## src/rtl/adc_spi_capture_if.sv

```systemverilog
// Bundle between the dual-channel SPI ADC front end and its consumers.
// Compile with ADC_SPI_CAPTURE_ZERO_CHECK_EN to carry the frameError flag.
interface adc_spi_capture_if #(
    parameter int IO_BITS = 12
);
    logic                      enable;
    logic                      miso1;
    logic                      miso2;
    logic                      cs_n;
    logic                      sclk;
    logic signed [IO_BITS-1:0] dataOutChannel1;
    logic signed [IO_BITS-1:0] dataOutChannel2;
    logic                      outputReady;
    logic                      busy;
`ifdef ADC_SPI_CAPTURE_ZERO_CHECK_EN
    logic                      frameError;

    modport master (
        input  enable, miso1, miso2,
        output cs_n, sclk, dataOutChannel1, dataOutChannel2, outputReady, busy, frameError
    );
    modport slave (
        output enable, miso1, miso2,
        input  cs_n, sclk, dataOutChannel1, dataOutChannel2, outputReady, busy, frameError
    );
`else
    modport master (
        input  enable, miso1, miso2,
        output cs_n, sclk, dataOutChannel1, dataOutChannel2, outputReady, busy
    );
    modport slave (
        output enable, miso1, miso2,
        input  cs_n, sclk, dataOutChannel1, dataOutChannel2, outputReady, busy
    );
`endif
endinterface

```

## src/rtl/adc_spi_capture.sv

```systemverilog
// Continuous-frame capture of two SPI ADC channels, offset-binary to two's complement.
// Optional ADC_SPI_CAPTURE_ZERO_CHECK_EN flags frames whose leading bits are not zero.
module adc_spi_capture #(
    parameter int IO_BITS       = 12,
    parameter int FRAME_BITS    = 16,
    parameter int LEADING_ZEROS = 4,
    parameter int CLOCK_DIVIDER = 4,
    parameter int QUIET_CYCLES  = 8,
    parameter int INPUT_OFFSET  = 2048
) (
    input logic              clock,
    input logic              reset,
    adc_spi_capture_if.master bus
);
    localparam int QW = $clog2(QUIET_CYCLES + 1);
    localparam int DW = $clog2(CLOCK_DIVIDER + 1);
    localparam int BW = $clog2(FRAME_BITS + 1);
    localparam int CW = IO_BITS + 2;

    localparam int MAX_I = (1 << (IO_BITS - 1)) - 1;
    localparam int MIN_I = -MAX_I - 1;
    localparam logic signed [CW-1:0] SAT_MAX    = MAX_I[CW-1:0];
    localparam logic signed [CW-1:0] SAT_MIN    = MIN_I[CW-1:0];
    localparam logic signed [CW-1:0] OFFSET_EXT = INPUT_OFFSET[CW-1:0];

    typedef enum logic [1:0] {
        IDLE  = 2'd0,
        QUIET = 2'd1,
        SHIFT = 2'd2,
        DONE  = 2'd3
    } state_t;

    state_t                state;
    logic [QW-1:0]         quiet_cnt;
    logic [DW-1:0]         div_cnt;
    logic [BW-1:0]         bit_cnt;
    logic [FRAME_BITS-1:0] sr1;
    logic [FRAME_BITS-1:0] sr2;

    // Subtract in a wider signed domain so any offset saturates instead of wrapping.
    function automatic logic signed [IO_BITS-1:0] convert(input logic [FRAME_BITS-1:0] sr);
        logic signed [CW-1:0] diff;
        diff = $signed({2'b00, sr[IO_BITS-1:0]}) - OFFSET_EXT;
        if (diff > SAT_MAX)
            return SAT_MAX[IO_BITS-1:0];
        else if (diff < SAT_MIN)
            return SAT_MIN[IO_BITS-1:0];
        else
            return diff[IO_BITS-1:0];
    endfunction

`ifdef ADC_SPI_CAPTURE_ZERO_CHECK_EN
    logic leading_set;
    assign leading_set = (|sr1[FRAME_BITS-1 -: LEADING_ZEROS]) |
                         (|sr2[FRAME_BITS-1 -: LEADING_ZEROS]);
`else
    logic unused_leading;
    assign unused_leading = ^{sr1[FRAME_BITS-1 -: LEADING_ZEROS],
                              sr2[FRAME_BITS-1 -: LEADING_ZEROS]};
`endif

    assign bus.busy = (state != IDLE);

    always_ff @(posedge clock) begin
        if (!reset) begin
            state               <= IDLE;
            quiet_cnt           <= '0;
            div_cnt             <= '0;
            bit_cnt             <= '0;
            sr1                 <= '0;
            sr2                 <= '0;
            bus.cs_n            <= 1'b1;
            bus.sclk            <= 1'b1;
            bus.outputReady     <= 1'b0;
            bus.dataOutChannel1 <= '0;
            bus.dataOutChannel2 <= '0;
`ifdef ADC_SPI_CAPTURE_ZERO_CHECK_EN
            bus.frameError      <= 1'b0;
`endif
        end else begin
            bus.outputReady <= 1'b0;
`ifdef ADC_SPI_CAPTURE_ZERO_CHECK_EN
            bus.frameError  <= 1'b0;
`endif
            case (state)
                IDLE: begin
                    if (bus.enable) begin
                        state     <= QUIET;
                        quiet_cnt <= '0;
                    end
                end
                QUIET: begin
                    if (!bus.enable) begin
                        state <= IDLE;
                    end else if (quiet_cnt == QW'(QUIET_CYCLES - 1)) begin
                        state    <= SHIFT;
                        bus.cs_n <= 1'b0;
                        div_cnt  <= '0;
                        bit_cnt  <= '0;
                    end else begin
                        quiet_cnt <= quiet_cnt + 1'b1;
                    end
                end
                SHIFT: begin
                    if (div_cnt == DW'(CLOCK_DIVIDER - 1)) begin
                        div_cnt  <= '0;
                        bus.sclk <= ~bus.sclk;
                        // sclk currently low means this toggle is the rising sample edge.
                        if (!bus.sclk) begin
                            sr1     <= {sr1[FRAME_BITS-2:0], bus.miso1};
                            sr2     <= {sr2[FRAME_BITS-2:0], bus.miso2};
                            bit_cnt <= bit_cnt + 1'b1;
                            if (bit_cnt == BW'(FRAME_BITS - 1)) begin
                                state    <= DONE;
                                bus.cs_n <= 1'b1;
                            end
                        end
                    end else begin
                        div_cnt <= div_cnt + 1'b1;
                    end
                end
                DONE: begin
                    bus.dataOutChannel1 <= convert(sr1);
                    bus.dataOutChannel2 <= convert(sr2);
                    bus.outputReady     <= 1'b1;
`ifdef ADC_SPI_CAPTURE_ZERO_CHECK_EN
                    bus.frameError      <= leading_set;
`endif
                    quiet_cnt <= '0;
                    state     <= bus.enable ? QUIET : IDLE;
                end
                default: state <= IDLE;
            endcase
        end
    end
endmodule

```

## src/flat_wrapper.sv

```systemverilog
// flat-port wrapper written by rule: the top's interface ports become plain ports
module adc_spi_capture_flat 
#(
    parameter int IO_BITS       = 12,
    parameter int FRAME_BITS    = 16,
    parameter int LEADING_ZEROS = 4,
    parameter int CLOCK_DIVIDER = 4,
    parameter int QUIET_CYCLES  = 8,
    parameter int INPUT_OFFSET  = 2048
)
  (clock, reset, bus_enable, bus_miso1, bus_miso2, bus_cs_n, bus_sclk, bus_dataOutChannel1, bus_dataOutChannel2, bus_outputReady, bus_busy);
  adc_spi_capture_if #(.IO_BITS(IO_BITS)) bus_i ();
  input logic clock;
  input logic reset;
  input wire logic [$bits(bus_i.enable)-1:0] bus_enable;
  input wire logic [$bits(bus_i.miso1)-1:0] bus_miso1;
  input wire logic [$bits(bus_i.miso2)-1:0] bus_miso2;
  output wire logic [$bits(bus_i.cs_n)-1:0] bus_cs_n;
  output wire logic [$bits(bus_i.sclk)-1:0] bus_sclk;
  output wire logic [$bits(bus_i.dataOutChannel1)-1:0] bus_dataOutChannel1;
  output wire logic [$bits(bus_i.dataOutChannel2)-1:0] bus_dataOutChannel2;
  output wire logic [$bits(bus_i.outputReady)-1:0] bus_outputReady;
  output wire logic [$bits(bus_i.busy)-1:0] bus_busy;
  assign bus_i.enable = bus_enable;
  assign bus_i.miso1 = bus_miso1;
  assign bus_i.miso2 = bus_miso2;
  assign bus_cs_n = bus_i.cs_n;
  assign bus_sclk = bus_i.sclk;
  assign bus_dataOutChannel1 = bus_i.dataOutChannel1;
  assign bus_dataOutChannel2 = bus_i.dataOutChannel2;
  assign bus_outputReady = bus_i.outputReady;
  assign bus_busy = bus_i.busy;
  adc_spi_capture #(.IO_BITS(IO_BITS), .FRAME_BITS(FRAME_BITS), .LEADING_ZEROS(LEADING_ZEROS), .CLOCK_DIVIDER(CLOCK_DIVIDER), .QUIET_CYCLES(QUIET_CYCLES), .INPUT_OFFSET(INPUT_OFFSET)) u_core (.clock(clock), .reset(reset), .bus(bus_i));
endmodule
```

## config.mk

```make
export PLATFORM = ihp-sg13g2
export DESIGN_NAME = adc_spi_capture_flat
export DESIGN_NICKNAME = d
export VERILOG_FILES = /design/src/rtl/adc_spi_capture_if.sv /design/src/rtl/adc_spi_capture.sv /design/src/flat_wrapper.sv
export SDC_FILE = /design/constraint.sdc
export NUM_CORES = 1
export LEC_CHECK = 0
export BUFFER_PORTS_ARGS = -buffer_cell sg13g2_buf_2
export CAP_MARGIN = 20
export CORE_MARGIN = 30
export CORE_UTILIZATION = 40
export CTS_CLUSTER_DIAMETER = 50
export DETAILED_ROUTE_END_ITERATION = 10
export HOLD_SLACK_MARGIN = 0.12
export PLACE_DENSITY_LB_ADDON = 0.3
export SYNTH_ARGS = -nofsm -noshare
export SYNTH_HDL_FRONTEND = slang
export SYNTH_SLANG_ARGS = --single-unit
```

## constraint.sdc

```tcl
create_clock -name clock -period 2.4 [get_ports clock]
set_clock_uncertainty 0.05 [all_clocks]
set_input_delay 0.24 -clock clock [delete_from_list [all_inputs] [get_ports clock]]
set_output_delay 0.24 -clock clock [all_outputs]
set_load 0.02 [all_outputs]
```

==> results.sh, run 1 <==
export IMPL_critPathMaxFanout=8
export IMPL_floorplan_initialDensity=0.411
export IMPL_synth_xor_area_frac=0.00269
export IMPL_core_area_sq_um=13100
export IMPL_tns_ns=0
export IMPL_whs_ns=0.240
export IMPL_clockBufferDepth=2
export IMPL_wirelength_microns=9210
export IMPL_chipHeight_microns=176
export IMPL_nWellTaps=0
export IMPL_min_path_cells=4
export IMPL_synth_cell_types=26
export IMPL_via_per_inst=5.31
export IMPL_avgRoutedWirePerCell_microns=20.3
export IMPL_synth_top_cell_area_share=0.591
export IMPL_critPathArrivalTime_ns=1.62
export IMPL_run_status="finished with violations"
export IMPL_violations="max-fanout violations"
export IMPL_setup_ws_ns=0.947
export IMPL_cts_tree="built"
export IMPL_num_nets_final=446
export IMPL_slew_viol_final=0
export IMPL_max_slew_margin=0.879
export IMPL_max_freq_mhz=688
export IMPL_die_width_microns=176
export IMPL_fin_crit_sh=0.605
export IMPL_antenna_found_initial=0
export IMPL_worstSetupPathType="flip-flop to flip-flop"
export IMPL_grt_busiest_layer="Metal2"
export IMPL_vdd_drop_max_mv=3.04
export IMPL_drt_iter0_markers=113
export IMPL_grt_use_metal3=0.0623
export IMPL_layout_min_cycle_time_ns=1.45
export IMPL_path_common_cell="buf_1"
export IMPL_synth_largest_area_cell="dfrbpq_1"
export IMPL_syn_avg_cell_area_sq_um=17.0
export IMPL_final_util=0.506
export IMPL_crit_chain="buf_1 > buf_1 > and4_1 > nand3_1 > and3_1 > mux2_1"
export IMPL_ant_nets=0
export IMPL_die_area_sq_um=31000
export IMPL_ys_seq_area_frac=0.591
export IMPL_synth_comb_area_leader="simple AND/OR/NAND/NOR gates"
export IMPL_globalRoutemetal4Util=0
export IMPL_setup_viol=0
export IMPL_start_kind="flip-flop"
export IMPL_grt_use_total=0.0424
export IMPL_gr_total_overflow=0
export IMPL_hold_path_class="input port to flip-flop"
export IMPL_tightestPinTransition_ns=0.304
export IMPL_htreeDepth=4
export IMPL_grt_pass1_vias=2495
export IMPL_placed_cell_area_sq_um=6120
export IMPL_maxCapViolCount=0
export IMPL_route_metal4_wl_microns=99
export IMPL_placed_cells=419
export IMPL_syn_area_sq_um=5390
export IMPL_dpl_hpwl_microns=6960
export IMPL_power_total_mw=2.35
export IMPL_p_leak_nw=427
export IMPL_final_cell_area_sq_um=6640
export IMPL_ys_ff_latch=65
export IMPL_cp_required_ns=2.56
export IMPL_end_kind="flip-flop"
export IMPL_port_buffers=32
export IMPL_metal2_length_microns=5280
export IMPL_synth_area_mux_share=0.00673
export IMPL_clock_latency_ns=0.33
export IMPL_finalHoldViolCount=0
export IMPL_first_pass_iters=5
export IMPL_cellPowerDensity_nw_per_um2=353
export IMPL_numCtsBuffers=17
export IMPL_synth_simple_area_share=0.228
export IMPL_diodes=0
export IMPL_drv_fanout=1
export IMPL_yosysWarnings=1
export IMPL_critPathMaxStageDelay_ns=0.27
export IMPL_synth_area_leaders="dfrbpq_1 (59%), nand2_1 (11%), a21oi_1 (9.6%)"
export IMPL_grt_max_degree=17
export IMPL_boundaryPins=33
export IMPL_clock_sinks=65
export IMPL_clkTransAtPathRegs_ns=0.03
export IMPL_stdcell_count=454
export IMPL_place_congestion=0.484
export IMPL_rsz0062_at_grt="no"
export IMPL_grt_use_metal2=0.113
export IMPL_worst_r2r_cell_count=6
export IMPL_wl_metal3_microns=3830
export IMPL_clockRootBuffer="buf_4"
export IMPL_drc=0
export IMPL_synth_compound_area_frac=0.120
export IMPL_drive_above_1_share=0.110
export IMPL_cts_resized=0
export IMPL_cp_num_buf_inv=2
export IMPL_vias=2413
export IMPL_areaGrowthSynthToFinish_pct=23.2
export IMPL_crit_cells=6
export IMPL_dpl_worst_slack_ns=0.968
export IMPL_slowest_stage="nand3_1"
export IMPL_std_cell_rows=30
export IMPL_netlist_instances=317
export IMPL_grt_pass1_wl_microns=15000
export IMPL_crit_family="simple AND/OR/NAND/NOR gates"
[synth_stat cells]
cell      instances
nand2_1          81
dfrbpq_1         65
a21oi_1          57
nand3_1          29
buf_1            19
nor2_1           14
o21ai_1           9
nand2b_1          6
buf_8             4
inv_1             4
and2_1            3
nand3b_1          3
nand4_1           3
nor2b_1           3
a221oi_1          2
a22oi_1           2
and3_1            2
and4_1            2
mux2_1            2
buf_4             1
nor2b_2           1
nor3_1            1
or2_1             1
or3_1             1
tiehi             1
xor2_1            1
[sequential cells by signal, indices dropped and copies added, names as in the netlist, 2 cells and up]
signal / count
u_core.bit_cnt: 5
u_core.bus.dataOutChannel1: 12
u_core.bus.dataOutChannel2: 12
u_core.div_cnt: 3
u_core.quiet_cnt: 4
u_core.sr1: 12
u_core.sr2: 12
u_core.state: 2
[cells in the final DEF (no fill, tap or decap)]
cell / instances
nand3_1: 29
a21oi_1: 57
nor2_1: 14
nand3b_1: 3
dfrbpq_1: 65
nand2b_1: 6
nor3_1: 1
buf_4: 1
and4_1: 2
nand4_1: 3
buf_1: 30
nor2b_2: 1
a221oi_1: 2
nand2_1: 81
buf_8: 16
and2_1: 3
dlygate4sd3_1: 3
nor2b_1: 3
tiehi: 65
and3_1: 2
o21ai_1: 9
buf_2: 32
inv_1: 19
xor2_1: 1
or3_1: 1
or2_1: 1
mux2_1: 2
a22oi_1: 2
[logic make-up after synthesis]
kind of cell	after synthesis
compound gates	70
simple gates	150
buf+inv	28
other cells	1
flops	65
xor+xnor	1
mux	2
[routing by layer]
metal	part of all wire	vias up
Metal5	0	-
Metal4	0.011	0
Metal3	0.42	37
Metal2	0.57	1061
Metal1	-	1315
[tightest hold or removal path: cells and delay by family]
kind,cells,cell delay (ns)
AOI/OAI and AO/OA,2,0.14
buffers and inverters,2,0.19
[where the power goes]
part / switching [mW] / total, mW / internal (mW)
Sequential: 0.00149 / 1.46 / 1.46
Clock: 0.316 / 0.837 / 0.520
Combinational: 0.0326 / 0.0447 / 0.0121
[cell type report]
cell class,count,area [sq um]
tie cells,65,472
clock buffers,17,392
repair buffers,65,557
inverters,4,21.8
flip-flops and latches,65,3180
clock inverters,15,81.6
multi-input cells,223,1930
fillers,785,6480
[worst paths after layout]
check	start	slack (ns)	to
max	u_core.state[0]$_SDFFE_PN0P_	0.95	u_core.bit_cnt[3]$_SDFFE_PN0P_
min	bus_enable	0.24	u_core.state[0]$_SDFFE_PN0P_
max reg2reg	u_core.state[0]$_SDFFE_PN0P_	0.95	u_core.bit_cnt[3]$_SDFFE_PN0P_
min reg2reg	u_core.quiet_cnt[3]$_SDFFE_PN0P_	0.24	u_core.quiet_cnt[3]$_SDFFE_PN0P_
[repair_timing]
item | CTS | global route
setup buffers | 0 | 0
hold endpoints to repair | 7 | 0
hold buffers | 3 | 0
Power figures use the tool's default switching activity.
==> inputs of run 2 (changes only) <==
--- a/config.mk
+++ b/config.mk
@@ -5,6 +5,7 @@
 export SDC_FILE = /design/constraint.sdc
 export NUM_CORES = 1
 export LEC_CHECK = 0
+export ABC_AREA = 1
 export BUFFER_PORTS_ARGS = -buffer_cell sg13g2_buf_2
 export CAP_MARGIN = 20
 export CORE_MARGIN = 30
==> constraint.sdc (replaced) <==
create_clock -name clock -period 1.25 [get_ports clock]
set_clock_uncertainty 0.05 [all_clocks]
set_input_delay 0.125 -clock clock [delete_from_list [all_inputs] [get_ports clock]]
set_output_delay 0.125 -clock clock [all_outputs]
set_load 0.02 [all_outputs]
==> run 2 against run 1 <==
Net effect:
- the run still ends with max-fanout violations unresolved
- synthesized area decreased by 4.1%
- cell area fell by 1.8%
- via count fell by 7.2%
- wire length shrank 8.0%
- combinational power grew to 7.4 times the previous value
- first-iteration DRC count down 19%
- register-to-register slack lost 0.86 ns
- critical endpoint is now u_core.sr2[9]$_SDFFE_PN0P_
==> results.sh, run 2 <==
export IMPL_wirelength_microns=8470
export IMPL_std_cell_rows=30
export IMPL_grt_use_metal2=0.0982
export IMPL_hold_path_class="flip-flop to flip-flop"
export IMPL_floorplan_initialDensity=0.402
export IMPL_diodes=0
export IMPL_drive_above_1_share=0.149
export IMPL_vias=2239
export IMPL_tns_ns=0
export IMPL_globalRoutemetal4Util=0
export IMPL_antenna_found_initial=0
export IMPL_die_width_microns=174
export IMPL_critPathMaxStageDelay_ns=0.22
export IMPL_areaGrowthSynthToFinish_pct=26.2
export IMPL_grt_max_degree=17
export IMPL_tightestPinTransition_ns=0.194
export IMPL_port_buffers=32
export IMPL_setup_viol=0
export IMPL_end_kind="flip-flop"
export IMPL_layout_min_cycle_time_ns=1.17
export IMPL_netlist_instances=301
export IMPL_via_per_inst=5.04
export IMPL_placed_cell_area_sq_um=5980
export IMPL_cp_required_ns=1.41
export IMPL_cellPowerDensity_nw_per_um2=747
export IMPL_synth_area_mux_share=0
export IMPL_htreeDepth=4
export IMPL_nWellTaps=0
export IMPL_ys_seq_area_frac=0.616
export IMPL_ant_nets=0
export IMPL_first_pass_iters=4
export IMPL_synth_largest_area_cell="dfrbpq_1"
export IMPL_grt_use_metal3=0.0663
export IMPL_synth_simple_area_share=0.108
export IMPL_avgRoutedWirePerCell_microns=19.1
export IMPL_die_area_sq_um=30200
export IMPL_max_slew_margin=0.923
export IMPL_finalHoldViolCount=0
export IMPL_final_cell_area_sq_um=6520
export IMPL_numCtsBuffers=17
export IMPL_syn_area_sq_um=5170
export IMPL_maxCapViolCount=0
export IMPL_final_cell_mix="dfrbpq_1 (65), tiehi (65), a21oi_1 (57)"
export IMPL_drv_fanout=1
export IMPL_p_leak_nw=426
export IMPL_cts_tree="built"
export IMPL_grt_use_total=0.0403
export IMPL_clkTransAtPathRegs_ns=0.03
export IMPL_synth_xor_area_frac=0
export IMPL_grt_pass1_vias=2375
export IMPL_critPathArrivalTime_ns=1.33
export IMPL_slew_viol_final=0
export IMPL_synthTopCellsByCount="dfrbpq_1 (65), a21oi_1 (57), o21ai_1 (54), inv_1 (34), nand2_1 (30)"
export IMPL_synth_cell_types=21
export IMPL_synth_area_leaders="dfrbpq_1 (62%), a21oi_1 (10%), o21ai_1 (9.5%)"
export IMPL_ys_ff_latch=65
export IMPL_synthFlopType="dfrbpq_1"
export IMPL_core_area_sq_um=12800
export IMPL_synthMostInstantiatedCell="dfrbpq_1"
export IMPL_rsz0062_at_grt="no"
export IMPL_place_congestion=0.493
export IMPL_run_status="finished with violations"
export IMPL_vdd_drop_max_mv=11.3
export IMPL_worstSetupPathType="flip-flop to flip-flop"
export IMPL_chipHeight_microns=174
export IMPL_max_freq_mhz=857
export IMPL_grt_busiest_layer="Metal2"
export IMPL_slowest_stage="dfrbpq_1"
export IMPL_synth_top_cell_area_share=0.616
export IMPL_violations="max-fanout violations"
export IMPL_grt_pass1_wl_microns=13700
export IMPL_syn_avg_cell_area_sq_um=17.2
export IMPL_num_nets_final=436
export IMPL_start_kind="flip-flop"
export IMPL_drt_iter0_markers=91
export IMPL_yosysWarnings=1
export IMPL_boundaryPins=33
export IMPL_clockBufferDepth=2
export IMPL_dpl_hpwl_microns=6490
export IMPL_clock_sinks=65
export IMPL_clock_latency_ns=0.33
export IMPL_critPathMaxFanout=7
export IMPL_clockRootBuffer="buf_4"
export IMPL_synth_compound_area_frac=0.198
export IMPL_drc=0
export IMPL_synth_comb_area_leader="compound AO/OA/AOI/OAI gates"
export IMPL_fin_crit_sh=0.934
export IMPL_crit_chain="nand2_1 > nor3_1 > nand2_1 > buf_1 > buf_1 > o21ai_1 > a21oi_1"
export IMPL_gr_total_overflow=0
## run 2: cell count changes in the layout (fill, tap and decap cells not counted), moves of 4 or more
cell / change
nand2_1: -51
o21ai_1: +45
inv_1: +30
nand3_1: -24
buf_1: -9
nor3_1: +6
buf_2: +4
nand2b_1: -4
## run 2: cell families after synthesis
kind of cell,count (synthesis)
other,1
AO/OA/AOI/OAI,112
AND/OR/NAND/NOR,69
buffers and inverters,54
flip-flops,65
## run 2: final cells by class
cell class	instances	area, sq um
flip-flops and latches	65	3180
clock buffers	17	392
fillers	754	6330
repair buffers	63	591
clock inverters	15	81.6
inverters	38	218
multi-input cells	181	1580
tie cells	65	472
## run 2: final timing paths
kind | startpoint | end | slack [ns] | cells past startpoint
worst min-delay path | u_core.quiet_cnt[3]$_SDFFE_PN0P_ | u_core.quiet_cnt[3]$_SDFFE_PN0P_ | 0.22 | 1
worst max-delay path | u_core.div_cnt[0]$_SDFFE_PN0P_ | u_core.sr2[9]$_SDFFE_PN0P_ | 0.08 | 7
worst min register to register | u_core.quiet_cnt[3]$_SDFFE_PN0P_ | u_core.quiet_cnt[3]$_SDFFE_PN0P_ | 0.22 | 1
worst max register to register | u_core.div_cnt[0]$_SDFFE_PN0P_ | u_core.sr2[9]$_SDFFE_PN0P_ | 0.08 | 7
## run 2: stage by stage
stage                util  worst slack [ns]  cells  hold slack (ns)  power, mW
floorplan               -             0.318    365            0.200       3.17
global placement    0.466             0.159    408            0.212       3.28
detailed placement  0.466             0.105    408            0.218       3.28
CTS                 0.507            0.0978    444            0.228       4.92
global route        0.508           0.00167    444            0.233       5.05
finish              0.508            0.0828    444            0.223       4.87
## run 2: critical path, delay by kind of cell, from the launching register on
| kind | cells | cell delay (ns) |
|---|---|---|
| AND/OR/NAND/NOR | 3 | 0.33 |
| buffers and inverters | 2 | 0.27 |
| AO/OA/AOI/OAI | 2 | 0.17 |
| flip-flops | 1 | 0.22 |
## run 2: report_power, final
part / internal [mW] / switching, mW
sequential: 2.89 / 0.0307
combinational: 0.120 / 0.214
clock: 1.00 / 0.611
total: 4.01 / 0.855
## run 2: routing by layer
metal / vias to the layer above / routed length, microns / share of wire
Metal1: 1262 / - / -
Metal2: 958 / 4670 / 0.55
Metal3: 19 / 3730 / 0.44
Metal4: 0 / 65 / 0.0077
Metal5: - / 0 / 0
## run 2: what timing repair did
action / 4_1_cts / 5_1_grt
setup endpoints to repair: 0 / 3
setup buffers: 0 / 0
hold buffers: 4 / 0
hold endpoints to repair: 29 / 0
resized for setup: 0 / 1
==> inputs of run 3 (changes only) <==
--- a/config.mk
+++ b/config.mk
@@ -9,7 +9,7 @@
 export BUFFER_PORTS_ARGS = -buffer_cell sg13g2_buf_2
 export CAP_MARGIN = 20
 export CORE_MARGIN = 30
-export CORE_UTILIZATION = 40
+export CORE_UTILIZATION = 52
 export CTS_CLUSTER_DIAMETER = 50
 export DETAILED_ROUTE_END_ITERATION = 10
 export HOLD_SLACK_MARGIN = 0.12
==> constraint.sdc (replaced) <==
create_clock -name clock -period 1 [get_ports clock]
set_clock_uncertainty 0.05 [all_clocks]
set_input_delay 0.1 -clock clock [delete_from_list [all_inputs] [get_ports clock]]
set_output_delay 0.1 -clock clock [all_outputs]
set_load 0.02 [all_outputs]
==> run 3 against run 2 <==
Net effect:
- the run ends with max-fanout violations, negative setup slack unresolved
- global-route usage increased by 0.81 points
- worst setup slack got worse by 0.13 ns
- via count increased by 8.8%
- core utilization increased by 21 points
- critical endpoint is now u_core.sr1[0]$_SDFFE_PN0P_
- die area decreased by 15%
- clock power increased by 24%
- combinational power increased by 57%
- register-to-register slack got worse by 0.13 ns
==> results.sh, run 3 (synthesis results as in run 2) <==
export IMPL_multi_input_comb_area_sq_um=1650
export IMPL_mostFrequentLayoutCell="tiehi"
export IMPL_route_metal4_wl_microns=272
export IMPL_fillCellCount=452
export IMPL_maxCapViolCount=0
export IMPL_via_per_inst=5.19
export IMPL_cts_tree="built"
export IMPL_boundaryPins=33
export IMPL_wirelength_microns=9480
export IMPL_htreeDepth=4
export IMPL_grt_pass1_wl_microns=14000
export IMPL_numCtsBuffers=17
export IMPL_nWellTaps=0
export IMPL_end_kind="flip-flop"
export IMPL_wl_metal3_microns=3620
export IMPL_regArea_sq_um=3190
export IMPL_avgRoutedWirePerCell_microns=20.2
export IMPL_final_cell_area_sq_um=7040
export IMPL_gr_total_overflow=0
export IMPL_hold_path_class="flip-flop to flip-flop"
export IMPL_cp_required_ns=1.15
export IMPL_die_width_microns=160
export IMPL_max_freq_mhz=953
export IMPL_clockBufferDepth=2
export IMPL_first_pass_iters=4
export IMPL_place_congestion=0.485
export IMPL_tightestPinTransition_ns=0.190
export IMPL_rsz0062_at_grt="yes"
export IMPL_setup_viol=7
export IMPL_grt_max_degree=17
export IMPL_vdd_drop_max_mv=10.4
export IMPL_final_util=0.721
export IMPL_finalHoldViolCount=0
export IMPL_core_area_sq_um=9770
export IMPL_die_area_sq_um=25500
export IMPL_ant_nets=0
export IMPL_violations="max-fanout violations, negative setup slack"
export IMPL_clock_sinks=65
export IMPL_grt_pass1_vias=2332
export IMPL_num_nets_final=462
export IMPL_antenna_found_initial=0
export IMPL_cellPowerDensity_nw_per_um2=880
export IMPL_vias=2437
export IMPL_fin_crit_sh=1.05
export IMPL_setup_ws_ns=-0.0490
export IMPL_clkTransAtPathRegs_ns=0.03
export IMPL_critPathArrivalTime_ns=1.20
export IMPL_metal2_length_microns=5590
export IMPL_worst_r2r_cell_count=8
export IMPL_run_status="finished with violations"
export IMPL_grt_use_total=0.0484
export IMPL_dpl_hpwl_microns=6790
export IMPL_drive_above_1_share=0.217
export IMPL_final_cell_mix="tiehi (65), dfrbpq_1 (62), o21ai_1 (54), a21oi_1 (54), inv_1 (47)"
export IMPL_chipHeight_microns=160
export IMPL_power_total_mw=6.19
export IMPL_maxUsedRoutingLayer="Metal4"
export IMPL_whs_ns=0.227
export IMPL_tns_ns=-0.0990
export IMPL_diodes=0
export IMPL_slew_viol_final=0
export IMPL_critPathMaxFanout=7
export IMPL_port_buffers=32
export IMPL_drv_fanout=1
export IMPL_min_path_cells=1
export IMPL_drc=0
export IMPL_placed_cell_area_sq_um=6200
export IMPL_floorplan_initialDensity=0.529
export IMPL_max_slew_margin=0.924
export IMPL_layout_min_cycle_time_ns=1.05
export IMPL_p_leak_nw=215
export IMPL_drt_iter0_markers=101
export IMPL_start_kind="flip-flop"
export IMPL_clockRootBuffer="buf_4"
export IMPL_clock_latency_ns=0.33
export IMPL_worstSetupPathType="flip-flop to flip-flop"
export IMPL_std_cell_rows=26
export IMPL_areaGrowthSynthToFinish_pct=36.2
[run 3: worst paths after layout]
kind	from	end	slack (ns)
min	u_core.sr2[11]$_SDFFE_PN0P_	u_core.bus.dataOutChannel2[11]$_SDFFE_PN0P_	0.23
max reg2reg	u_core.state[0]$_SDFFE_PN0P_	u_core.sr1[0]$_SDFFE_PN0P_	-0.05
min reg2reg	u_core.sr2[11]$_SDFFE_PN0P_	u_core.bus.dataOutChannel2[11]$_SDFFE_PN0P_	0.23
max	u_core.state[0]$_SDFFE_PN0P_	u_core.sr1[0]$_SDFFE_PN0P_	-0.05
[run 3: power breakdown]
part	internal (mW)	total (mW)	switching [mW]
clock network	1.25	2.00	0.754
logic	0.210	0.524	0.314
registers	3.62	3.66	0.0390
[run 3: area by class of cell]
| cell class | instances | area share |
|---|---|---|
| Sequential cell | 65 | 0.453 |
| Multi-Input combinational cell | 181 | 0.234 |
| Timing Repair Buffer | 89 | 0.146 |
| Tie cell | 65 | 0.0670 |
| Clock buffer | 17 | 0.0557 |
| Inverter | 38 | 0.0325 |
| Clock inverter | 15 | 0.0116 |
[run 3: stage by stage]
step                worst slack [ns]  cells
finish                       -0.0490    470
global route                  -0.104    470
CTS                          0.00214    466
detailed placement           -0.0484    426
global placement             0.00357    425
floorplan                     0.0677    365
[run 3: worst max-delay path: stages, from the launching register on]
cell and delay [ns]:
dfrbpq_2 0.21, inv_4 0.03, nand2_2 0.10, inv_4 0.05, nand2_2 0.09, buf_8 0.12, buf_8 0.08, o21ai_1 0.12
a21oi_1 0.07
[run 3: timing repair]
action                     in CTS  in global routing
setup endpoints to repair      40                 50
setup buffers                   4                  4
gates resized for setup        11                 29
hold endpoints to repair       23                  0
hold buffers                    4                  0
pin swaps                       8                 18
[run 3: routing by layer]
layer   GRT usage  up-vias
Metal5          0        -
Metal4   0.000871        0
Metal3     0.0700       58
Metal2      0.130     1067
Metal1          -     1312
